$ cat src/rtl/seg_codes_pkg.sv
// Character codes, slot format and scan states shared by the seven-segment
// decoder and the display scanner.
package seg_codes_pkg;

    localparam logic MODE_NUMBER   = 1'b0;
    localparam logic MODE_ALPHABET = 1'b1;

    localparam logic [3:0] C_SPACE = 4'd0;
    localparam logic [3:0] C_A     = 4'd1;
    localparam logic [3:0] C_B     = 4'd2;
    localparam logic [3:0] C_C     = 4'd3;
    localparam logic [3:0] C_D     = 4'd4;
    localparam logic [3:0] C_E     = 4'd5;
    localparam logic [3:0] C_F     = 4'd6;
    localparam logic [3:0] C_H     = 4'd7;
    localparam logic [3:0] C_L     = 4'd8;
    localparam logic [3:0] C_N     = 4'd9;
    localparam logic [3:0] C_O     = 4'd10;
    localparam logic [3:0] C_P     = 4'd11;
    localparam logic [3:0] C_R     = 4'd12;
    localparam logic [3:0] C_T     = 4'd13;
    localparam logic [3:0] C_U     = 4'd14;

    typedef struct packed {
        logic       mode;
        logic [3:0] value;
    } slot_t;

    localparam slot_t BLANK_SLOT = '{mode: MODE_ALPHABET, value: C_SPACE};

    typedef enum logic [1:0] {
        ST_IDLE  = 2'd0,
        ST_BLANK = 2'd1,
        ST_DRIVE = 2'd2
    } scan_state_t;

endpackage

$ cat src/rtl/seg_scan_timer.sv
// Slot timing for the display scanner: prescaler, BLANK/DRIVE phase, digit
// index and the frame wrap.
module seg_scan_timer
    import seg_codes_pkg::*;
#(
    parameter int NUM_DIGITS   = 4,
    parameter int SCAN_DIV     = 50000,
    parameter int BLANK_CYCLES = 1000,
    localparam int IDX_W       = $clog2(NUM_DIGITS)
) (
    input  logic             clk,
    input  logic             rst_n,
    input  logic             enable,
    output scan_state_t      state,
    output logic [IDX_W-1:0] index,
    output logic             wrap,
    output logic             frame_tick
);

    localparam int PRE_W = $clog2(SCAN_DIV);
    localparam logic [PRE_W-1:0] PRE_LAST   = PRE_W'(SCAN_DIV - 1);
    localparam logic [PRE_W-1:0] BLANK_LAST = PRE_W'(BLANK_CYCLES - 1);
    localparam logic [IDX_W-1:0] IDX_LAST   = IDX_W'(NUM_DIGITS - 1);

    scan_state_t      state_nx;
    logic [PRE_W-1:0] presc;
    logic [PRE_W-1:0] presc_nx;
    logic [IDX_W-1:0] index_nx;

    always_ff @(posedge clk or negedge rst_n) begin
        if (!rst_n) begin
            state      <= ST_IDLE;
            presc      <= '0;
            index      <= '0;
            frame_tick <= 1'b0;
        end else begin
            state      <= state_nx;
            presc      <= presc_nx;
            index      <= index_nx;
            frame_tick <= wrap;
        end
    end

    // Dropping enable wins over everything, even in the middle of a slot.
    always_comb begin
        state_nx = state;
        presc_nx = presc;
        index_nx = index;
        wrap     = 1'b0;
        if (!enable) begin
            state_nx = ST_IDLE;
            presc_nx = '0;
            index_nx = '0;
        end else if (state == ST_IDLE) begin
            state_nx = ST_BLANK;
            presc_nx = '0;
            index_nx = '0;
        end else if (presc == PRE_LAST) begin
            presc_nx = '0;
            state_nx = ST_BLANK;
            if (index == IDX_LAST) begin
                index_nx = '0;
                wrap     = 1'b1;
            end else begin
                index_nx = index + 1'b1;
            end
        end else begin
            presc_nx = presc + 1'b1;
            if (presc == BLANK_LAST) begin
                state_nx = ST_DRIVE;
            end
        end
    end

endmodule

$ cat src/rtl/seg_display_scanner.sv
// Multiplexes one character slot per digit onto a single seven-segment decoder,
// with anti-ghosting blank gaps, per-digit blink and frame-aligned updates.
module seg_display_scanner
    import seg_codes_pkg::*;
#(
    parameter int NUM_DIGITS   = 4,
    parameter int SCAN_DIV     = 50000,
    parameter int BLANK_CYCLES = 1000,
    parameter int BLINK_FRAMES = 125
) (
    input  logic                    clk,
    input  logic                    rst_n,
    input  logic                    enable,
    input  logic                    load,
    input  logic [5*NUM_DIGITS-1:0] digits_in,
    input  logic [NUM_DIGITS-1:0]   blink_mask,
    output logic [3:0]              value,
    output logic                    mode,
    output logic [NUM_DIGITS-1:0]   digit_sel_n,
    output logic                    frame_tick
);

    localparam int IDX_W   = $clog2(NUM_DIGITS);
    localparam int BLINK_W = $clog2(BLINK_FRAMES + 1);
    localparam logic [BLINK_W-1:0] BLINK_LAST = BLINK_W'(BLINK_FRAMES - 1);

    scan_state_t                state;
    logic [IDX_W-1:0]           index;
    logic                       wrap;
    logic                       leave_idle;
    slot_t [NUM_DIGITS-1:0]     shadow_slots;
    slot_t [NUM_DIGITS-1:0]     active_slots;
    logic [NUM_DIGITS-1:0]      shadow_mask;
    logic [NUM_DIGITS-1:0]      active_mask;
    logic [BLINK_W-1:0]         frame_cnt;
    logic                       blink_phase;
    logic [NUM_DIGITS-1:0]      sel_nx;
    slot_t                      slot_nx;

    seg_scan_timer #(
        .NUM_DIGITS   (NUM_DIGITS),
        .SCAN_DIV     (SCAN_DIV),
        .BLANK_CYCLES (BLANK_CYCLES)
    ) u_timer (
        .clk        (clk),
        .rst_n      (rst_n),
        .enable     (enable),
        .state      (state),
        .index      (index),
        .wrap       (wrap),
        .frame_tick (frame_tick)
    );

    assign leave_idle = enable && (state == ST_IDLE);

    // Active only changes at frame boundaries so a frame never mixes old and new data.
    always_ff @(posedge clk or negedge rst_n) begin
        if (!rst_n) begin
            shadow_slots <= {NUM_DIGITS{BLANK_SLOT}};
            active_slots <= {NUM_DIGITS{BLANK_SLOT}};
            shadow_mask  <= '0;
            active_mask  <= '0;
        end else begin
            if (load) begin
                shadow_slots <= digits_in;
                shadow_mask  <= blink_mask;
            end
            if (wrap || leave_idle) begin
                active_slots <= shadow_slots;
                active_mask  <= shadow_mask;
            end
        end
    end

    always_ff @(posedge clk or negedge rst_n) begin
        if (!rst_n) begin
            frame_cnt   <= '0;
            blink_phase <= 1'b0;
        end else if (!enable || state == ST_IDLE) begin
            frame_cnt   <= '0;
            blink_phase <= 1'b0;
        end else if (wrap) begin
            if (frame_cnt == BLINK_LAST) begin
                frame_cnt   <= '0;
                blink_phase <= ~blink_phase;
            end else begin
                frame_cnt <= frame_cnt + 1'b1;
            end
        end
    end

    // A blinking digit stays selected but is fed the blank code.
    always_comb begin
        sel_nx  = '1;
        slot_nx = BLANK_SLOT;
        if (enable && state == ST_DRIVE) begin
            sel_nx[index] = 1'b0;
            if (!(blink_phase && active_mask[index])) begin
                slot_nx = active_slots[index];
            end
        end
    end

    always_ff @(posedge clk or negedge rst_n) begin
        if (!rst_n) begin
            digit_sel_n <= '1;
            value       <= C_SPACE;
            mode        <= MODE_ALPHABET;
        end else begin
            digit_sel_n <= sel_nx;
            value       <= slot_nx.value;
            mode        <= slot_nx.mode;
        end
    end

endmodule
$ cat config.mk
export PLATFORM = ihp-sg13g2
export DESIGN_NAME = seg_display_scanner
export DESIGN_NICKNAME = d
export VERILOG_FILES = /design/src/rtl/seg_codes_pkg.sv /design/src/rtl/seg_scan_timer.sv /design/src/rtl/seg_display_scanner.sv
export SDC_FILE = /design/constraint.sdc
export NUM_CORES = 1
export LEC_CHECK = 0
export ABC_AREA = 1
export BUFFER_PORTS_ARGS = -buffer_cell sg13g2_buf_1
export CELL_PAD_IN_SITES_DETAIL_PLACEMENT = 1
export CELL_PAD_IN_SITES_GLOBAL_PLACEMENT = 1
export CORE_MARGIN = 20
export CORE_UTILIZATION = 50
export DETAILED_ROUTE_END_ITERATION = 6
export GPL_ROUTABILITY_DRIVEN = 0
export PLACE_DENSITY_LB_ADDON = 0.05
export SETUP_SLACK_MARGIN = 0.1
export SLEW_MARGIN = 20
export SYNTH_ARGS = -nofsm -noshare
export SYNTH_HDL_FRONTEND = slang
export SYNTH_SLANG_ARGS = --single-unit
$ cat constraint.sdc
create_clock -name clk -period 2.7 [get_ports clk]
set_clock_uncertainty 0.15 [all_clocks]
set_input_delay 0.135 -clock clk [delete_from_list [all_inputs] [get_ports clk]]
set_output_delay 0.135 -clock clk [all_outputs]
set_load 0.1 [all_outputs]
==> results of run 1 <==
-- sequential cells by signal, indices dropped and copies added, names as in the netlist --
signal and cells:
active_slots 20, digit_sel_n 4, frame_cnt 7, u_timer.state 2
shadow_mask 4, shadow_slots 20, active_mask 4, u_timer.index 2
value 4, mode 1, blink_phase 1, u_timer.presc 16
u_timer.frame_tick 1
-- layout make-up --
cell class,count,area (um^2)
Clock buffer,17,391.9
Clock inverter,10,54.43
Fill cell,835,5060
Inverter,45,244.9
Multi-Input combinational cell,241,2253
Sequential cell,86,4213
Timing Repair Buffer,98,1009
-- repair_timing --
item / 4_1_cts / 5_1_grt
hold buffers: 32 / 0
endpoints found under the hold margin: 31 / 0
resized for setup: 0 / 0
-- synthesized netlist by cell type --
library cell  number  area [um^2]
nor2_1            40        290.3
buf_4              2        29.03
buf_2              3        27.22
nor4_1             3        32.66
nand2_2            1        10.89
nor2b_1            5        45.36
a22oi_1           12        130.2
inv_1             45        244.9
nand2_1           66        479.0
and4_1             1        14.52
nor3_2             2        32.66
dfrbpq_1          86         4213
xnor2_1            2        29.03
nand3_1           32        290.3
buf_1              6        43.55
buf_8              2        47.17
nand4_1            6        65.32
nor3_1            23        208.7
a21oi_1           17        154.2
nand2b_2           1        14.52
nor2_2             1        10.89
mux2_1            20        362.9
nand2b_1           2        18.14
o21ai_1            7        63.50
-- per-layer routing --
metal	share of wire	GRT usage
Metal3	0.45	0.1170
Metal4	0.0076	0
Metal2	0.54	0.1759
Metal5	0	0
-- tightest hold or removal path, stage by stage (launching register included) --
cell and delay [ns]:
dfrbpq_1 0.17, a21oi_1 0.05, nor2_1 0.03
-- through the flow --
| step | util | total power [mW] | setup WS (ns) | std cells |
|---|---|---|---|---|
| after floorplan | - | 1.961 | 1.371 | 385 |
| after global placement | 0.5442 | 2.014 | 1.056 | 438 |
| after CTS | 0.6174 | 2.835 | 0.9525 | 497 |
| after global routing | 0.6174 | 2.909 | 0.7220 | 497 |
| after detailed placement | 0.5442 | 2.021 | 0.9562 | 438 |
| final | 0.6174 | 2.818 | 0.9572 | 497 |
-- path summary, 6_finish.rpt --
| kind | depth (start not counted) | from | slack, ns | endpoint |
|---|---|---|---|---|
| worst min-delay path | 2 | frame_cnt[2] | 0.14 | frame_cnt[2] |
| worst min register to register | 2 | frame_cnt[2] | 0.14 | frame_cnt[2] |
| worst max register to register | 8 | u_timer.presc[14] | 0.96 | active_slots[5] |
| max in group asynchronous | 5 | rst_n | 1.39 | shadow_slots[4] |
| worst max-delay path | 8 | u_timer.presc[14] | 0.96 | active_slots[5] |
| min in group asynchronous | 2 | rst_n | 0.36 | active_slots[16] |
-- logic make-up (layout without fill, tap and decap cells) --
group / count (synthesis) / count (layout) / synth area share
compound gates: 36 / 36 / 0.05073
buf+inv: 58 / 170 / 0.05715
mux: 20 / 20 / 0.05291
simple gates: 183 / 183 / 0.2206
xor+xnor: 2 / 2 / 0.004233
flops: 86 / 86 / 0.6143
-- power by group --
group,internal (mW),switching (mW),total [mW]
Combinational,0.0894,0.0817,0.171
Sequential,1.83,0.0382,1.87
Clock,0.458,0.321,0.780
Total,2.38,0.441,2.82
==> results.json, run 1 <==
{
  "clkSinkCount": 86,
  "grt_start_max_net_pins": 17,
  "design_area_um2": 8167,
  "initial_core_util": 0.5185,
  "drive_above_1_share": 0.04628,
  "critPathBufInv": 1,
  "drc": 0,
  "drt-initial-drc-count": 115,
  "layout_common_cells": "86 x dfrbpq_1, 66 x nand2_1, 65 x buf_1",
  "cts_tree": "built",
  "crit_chain": "nand4_1 -> nor4_1 -> nand4_1 -> nand2b_2 -> nand2_2 -> buf_1 -> nand2_1 -> nand2_1",
  "vias_per_cell": 5.767,
  "drv_fanout": 1,
  "port_buffers": 37,
  "overflow": 0,
  "synth_seq_cells": 86,
  "wirelength_mm": 12.21,
  "grt_usage": 0.07157,
  "cts.clk_slew.worst_paths_ns": 0.03,
  "worst_slew_pin_slew_ns": 0.4236,
  "required_ns": 2.77,
  "mostFrequentLayoutCell": "dfrbpq_1",
  "die_x_um": 157.1,
  "fin_crit_sh": 0.6455,
  "setup_tns_ns": 0,
  "hpwlAfterDp_mm": 8.655,
  "crit_path_max_incr_delay_ns": 0.32,
  "grt_pass1_vias": 3147,
  "fp.dieH_um": 157.1,
  "cts_buffers": 17,
  "cts_setup_buffers": 0,
  "wl_metal4_um": 93,
  "rsz0062_at_grt": "false",
  "wire_per_inst_um": 24.56,
  "syn_to_final_growth_pct": 19.07,
  "syn_area_um2": 6858,
  "power_density_nw_per_um2": 345.0,
  "drtPass1Iterations": 4,
  "cp.arrival_ns": 1.82,
  "nNetsFinal": 517,
  "crit_fanout": 8,
  "fp.coreArea_um2": 13230,
  "max_freq_mhz": 573.8,
  "p_leak_nw": 314.5,
  "dr_wl_metal3_mm": 5.513,
  "syn_avg_cell_area_um2": 17.81,
  "period_needed_ns": 1.743,
  "finalHoldViolCount": 0,
  "hold_path.class": "reg2reg",
  "wl_metal2_mm": 6.601,
  "clockBufferDepth": 2,
  "insertion_delay_ns": 0.34,
  "whs_ns": 0.1366,
  "grt_pass1_wl_mm": 19.77,
  "ys_seq_area_frac": 0.6143,
  "syn_inst": 385,
  "taps": 0,
  "relSlewSlack": 0.8311,
  "violations": "fanout limit",
  "cts-htree-levels": 4,
  "crit_slowest_cell": "nand4_1",
  "max_cap_violations": 0,
  "status": "complete, but fails checks",
  "yosys_warnings": 1,
  "cpLargestDelayFamily": "simple AND/OR/NAND/NOR gates",
  "vias": 2866,
  "criticalPathCategory": "reg2reg",
  "root_buffer": "buf_4",
  "num_rows": 30,
  "placed_area_um2": 7198,
  "cp-end-kind": "flip-flop",
  "ir_worst_vdd_v": 0.003004,
  "antennaDiodeCount": 0,
  "antenna_found_initial": 0,
  "dieArea_um2": 24690,
  "slew_viol_final": 0,
  "setup_viol": 0,
  "ant_nets": 0,
  "synth_nets": 413,
  "synth.distinct_cells": 24,
  "ioPinCount": 38,
  "worstSetupStartpointType": "flip-flop"
}
(Power assumes the default switching activity.)
==> run 2: changes to the inputs <==
Settings changed: ABC_AREA 1 to 0, CORE_UTILIZATION 50 to 49.
Clock period 2.7 ns to 1.7 ns, I/O delays scaled along.
==> results.json, run 2 <==
{
  "drt-initial-drc-count": 127,
  "synth_top_area_frac": 0.6058,
  "yosys_warnings": 1,
  "syn_inst": 306,
  "antennaDiodeCount": 0,
  "fin_crit_sh": 0.9013,
  "p_switching_uw": 664.3,
  "synth_nets": 334,
  "required_ns": 1.76,
  "worst_slew_pin_slew_ns": 0.4249,
  "design_area_um2": 8386,
  "synth_compound_area_frac": 0.02478,
  "critPathBufInv": 3,
  "overflow": 0,
  "worstSetupStartpointType": "flip-flop",
  "crit_slowest_cell": "dfrbpq_2",
  "swShare": 0.1482,
  "dr_wl_metal3_mm": 4.907,
  "crit_chain": "nand4_1 -> buf_2 -> buf_1 -> nor4_2 -> nand3_1 -> buf_1 -> or3_1 -> a21oi_1",
  "drive_above_1_share": 0.07339,
  "yosysMostFrequentCell": "dfrbpq_1",
  "vias_per_cell": 5.858,
  "crit_path_max_incr_delay_ns": 0.21,
  "synthXorXnorAreaFrac": 0.03757,
  "dieArea_um2": 25320,
  "hpwlAfterDp_mm": 8.125,
  "max_freq_mhz": 652.7,
  "criticalPathCategory": "reg2reg",
  "drc": 0,
  "synth_seq_cells": 86,
  "grt_start_max_net_pins": 17,
  "ys_top_cells_by_area": "dfrbpq_1 61%, mux2_1 13%, mux4_1 3.3%, nor2_1 3.0%, xor2_1 2.1%",
  "cts_tree": "built",
  "rsz0062_at_grt": "true",
  "syn_to_final_growth_pct": 20.58,
  "wl_metal2_mm": 6.333,
  "vias": 2554,
  "wire_per_inst_um": 26.02,
  "crit_top_cell": "buf_1",
  "synth_top_cell_by_area": "dfrbpq_1",
  "ant_nets": 0,
  "slew_viol_final": 0,
  "grt_pass1_vias": 2869,
  "finalHoldViolCount": 0,
  "setup_viol": 0,
  "placed_area_um2": 7372,
  "syn_area_um2": 6955,
  "insertion_delay_ns": 0.34,
  "largest_registers": "active_slots x20, shadow_slots x20, u_timer.presc x16",
  "seqPwrFrac": 0.663,
  "cp.arrival_ns": 1.59,
  "num_rows": 30,
  "ys_seq_area_frac": 0.6058,
  "ff2ff_setup_slack_ns": 0.17,
  "crit_fanout": 5,
  "layout_common_cells": "84 x dfrbpq_1, 77 x buf_1, 49 x mux2_1",
  "ir_worst_vdd_v": 0.005736,
  "drv_fanout": 1,
  "grt_usage": 0.06315,
  "ioPinCount": 38,
  "hold_path.class": "in2reg",
  "synth.distinct_cells": 26,
  "p_leak_nw": 332.3,
  "max_cap_violations": 0,
  "taps": 0,
  "status": "complete, but fails checks",
  "cts-htree-levels": 4,
  "setup_tns_ns": 0,
  "clkSinkCount": 86,
  "clockBufferDepth": 2,
  "initial_core_util": 0.5173,
  "cts.clk_slew.worst_paths_ns": 0.04,
  "cts_buffers": 17,
  "root_buffer": "buf_4",
  "clockPowerShare": 0.278,
  "synthTopCellsByCount": "86 x dfrbpq_1, 49 x mux2_1, 29 x nor2_1",
  "relSlewSlack": 0.8305,
  "antenna_found_initial": 0,
  "drtPass1Iterations": 4,
  "grt_pass1_wl_mm": 18.19,
  "mostFrequentLayoutCell": "dfrbpq_1",
  "port_buffers": 37,
  "wl_metal4_um": 103,
  "period_needed_ns": 1.532,
  "p_int_mw": 3.819,
  "cp-end-kind": "flip-flop",
  "synth_comb_area_leader": "multiplexers",
  "nNetsFinal": 456,
  "die_x_um": 159.1,
  "syn_avg_cell_area_um2": 22.73,
  "wirelength_mm": 11.34,
  "power_density_nw_per_um2": 534.6,
  "power_frac_comb": 0.059,
  "fp.coreArea_um2": 13440,
  "cpLargestDelayFamily": "simple AND/OR/NAND/NOR gates",
  "synthMuxAreaShare": 0.1607,
  "yosys.area_share.simple": 0.1310,
  "synth_ff_type": "dfrbpq_1",
  "fp.dieH_um": 159.1,
  "violations": "fanout limit"
}
==> run 2: worst min-delay path, stage by stage <==
cell	delay [ns]
buf_1	0.16
buf_1	0.15
mux2_1	0.11
==> run 2: kinds of logic after synthesis <==
family | Yosys count
and+or+nand+nor | 97
DFF | 86
muxes | 55
buffers and inverters | 31
AOI/OAI and AO/OA | 19
xor gates and xnor gates | 18
==> run 2: path summary, 6_finish.rpt <==
path | from | to | cells after the start
min in group asynchronous | rst_n | active_slots[16] | 2
min | load | shadow_slots[16] | 3
max in group asynchronous | rst_n | active_slots[1] | 5
max | u_timer.presc[0] | frame_cnt[3] | 8
max reg2reg | u_timer.presc[0] | frame_cnt[3] | 8
min reg2reg | u_timer.presc[0] | u_timer.presc[0] | 1
==> run 2: power groups by stage <==
stage / Sequential [mW] / Clock (mW) / Combinational (mW)
after detailed placement: 3.00 / 0 / 0.211
after floorplan: 2.98 / 0 / 0.153
after global routing: 2.98 / 1.36 / 0.285
after global placement: 3.00 / 0 / 0.204
after CTS: 2.98 / 1.27 / 0.262
final: 2.97 / 1.25 / 0.263
==> run 2: timing repair <==
item                                    in CTS  in global routing
hold endpoints to repair                    32                  0
hold buffers                                31                  0
gates resized for setup                      0                  9
pin swaps                                    1                  5
setup buffers                                0                  4
endpoints found under the setup margin       2                 36
==> run 2: area by class of cell <==
| type | count | area [um^2] |
|---|---|---|
| fill | 794 | 5059 |
| sequential | 86 | 4217 |
| multi-input combinational | 189 | 2473 |
| timing repair buffer | 117 | 1158 |
| clock buffer | 17 | 391.9 |
| inverter | 17 | 92.53 |
| clock inverter | 10 | 54.43 |
==> run 2: stage by stage <==
step | utilization | std cells | hold WS [ns] | setup WS [ns] | power (mW)
floorplan | - | 306 | 0.02154 | 0.2639 | 3.130
finish | 0.6238 | 436 | 0.07837 | 0.1678 | 4.483
CTS | 0.6192 | 432 | 0.08041 | 0.1067 | 4.509
detailed placement | 0.5483 | 374 | 0.1255 | 0.1030 | 3.215
global route | 0.6238 | 436 | 0.08568 | 0.05051 | 4.628
global placement | 0.5483 | 374 | 0.1225 | 0.1983 | 3.203
==> run 2: routing by layer <==
layer / up-vias / part of all wire / track usage
Metal3: 13 / 0.43 / 0.09855
Metal1: 1384 / - / -
Metal2: 1157 / 0.56 / 0.1614
Metal5: - / 0 / 0
Metal4: 0 / 0.0091 / 0
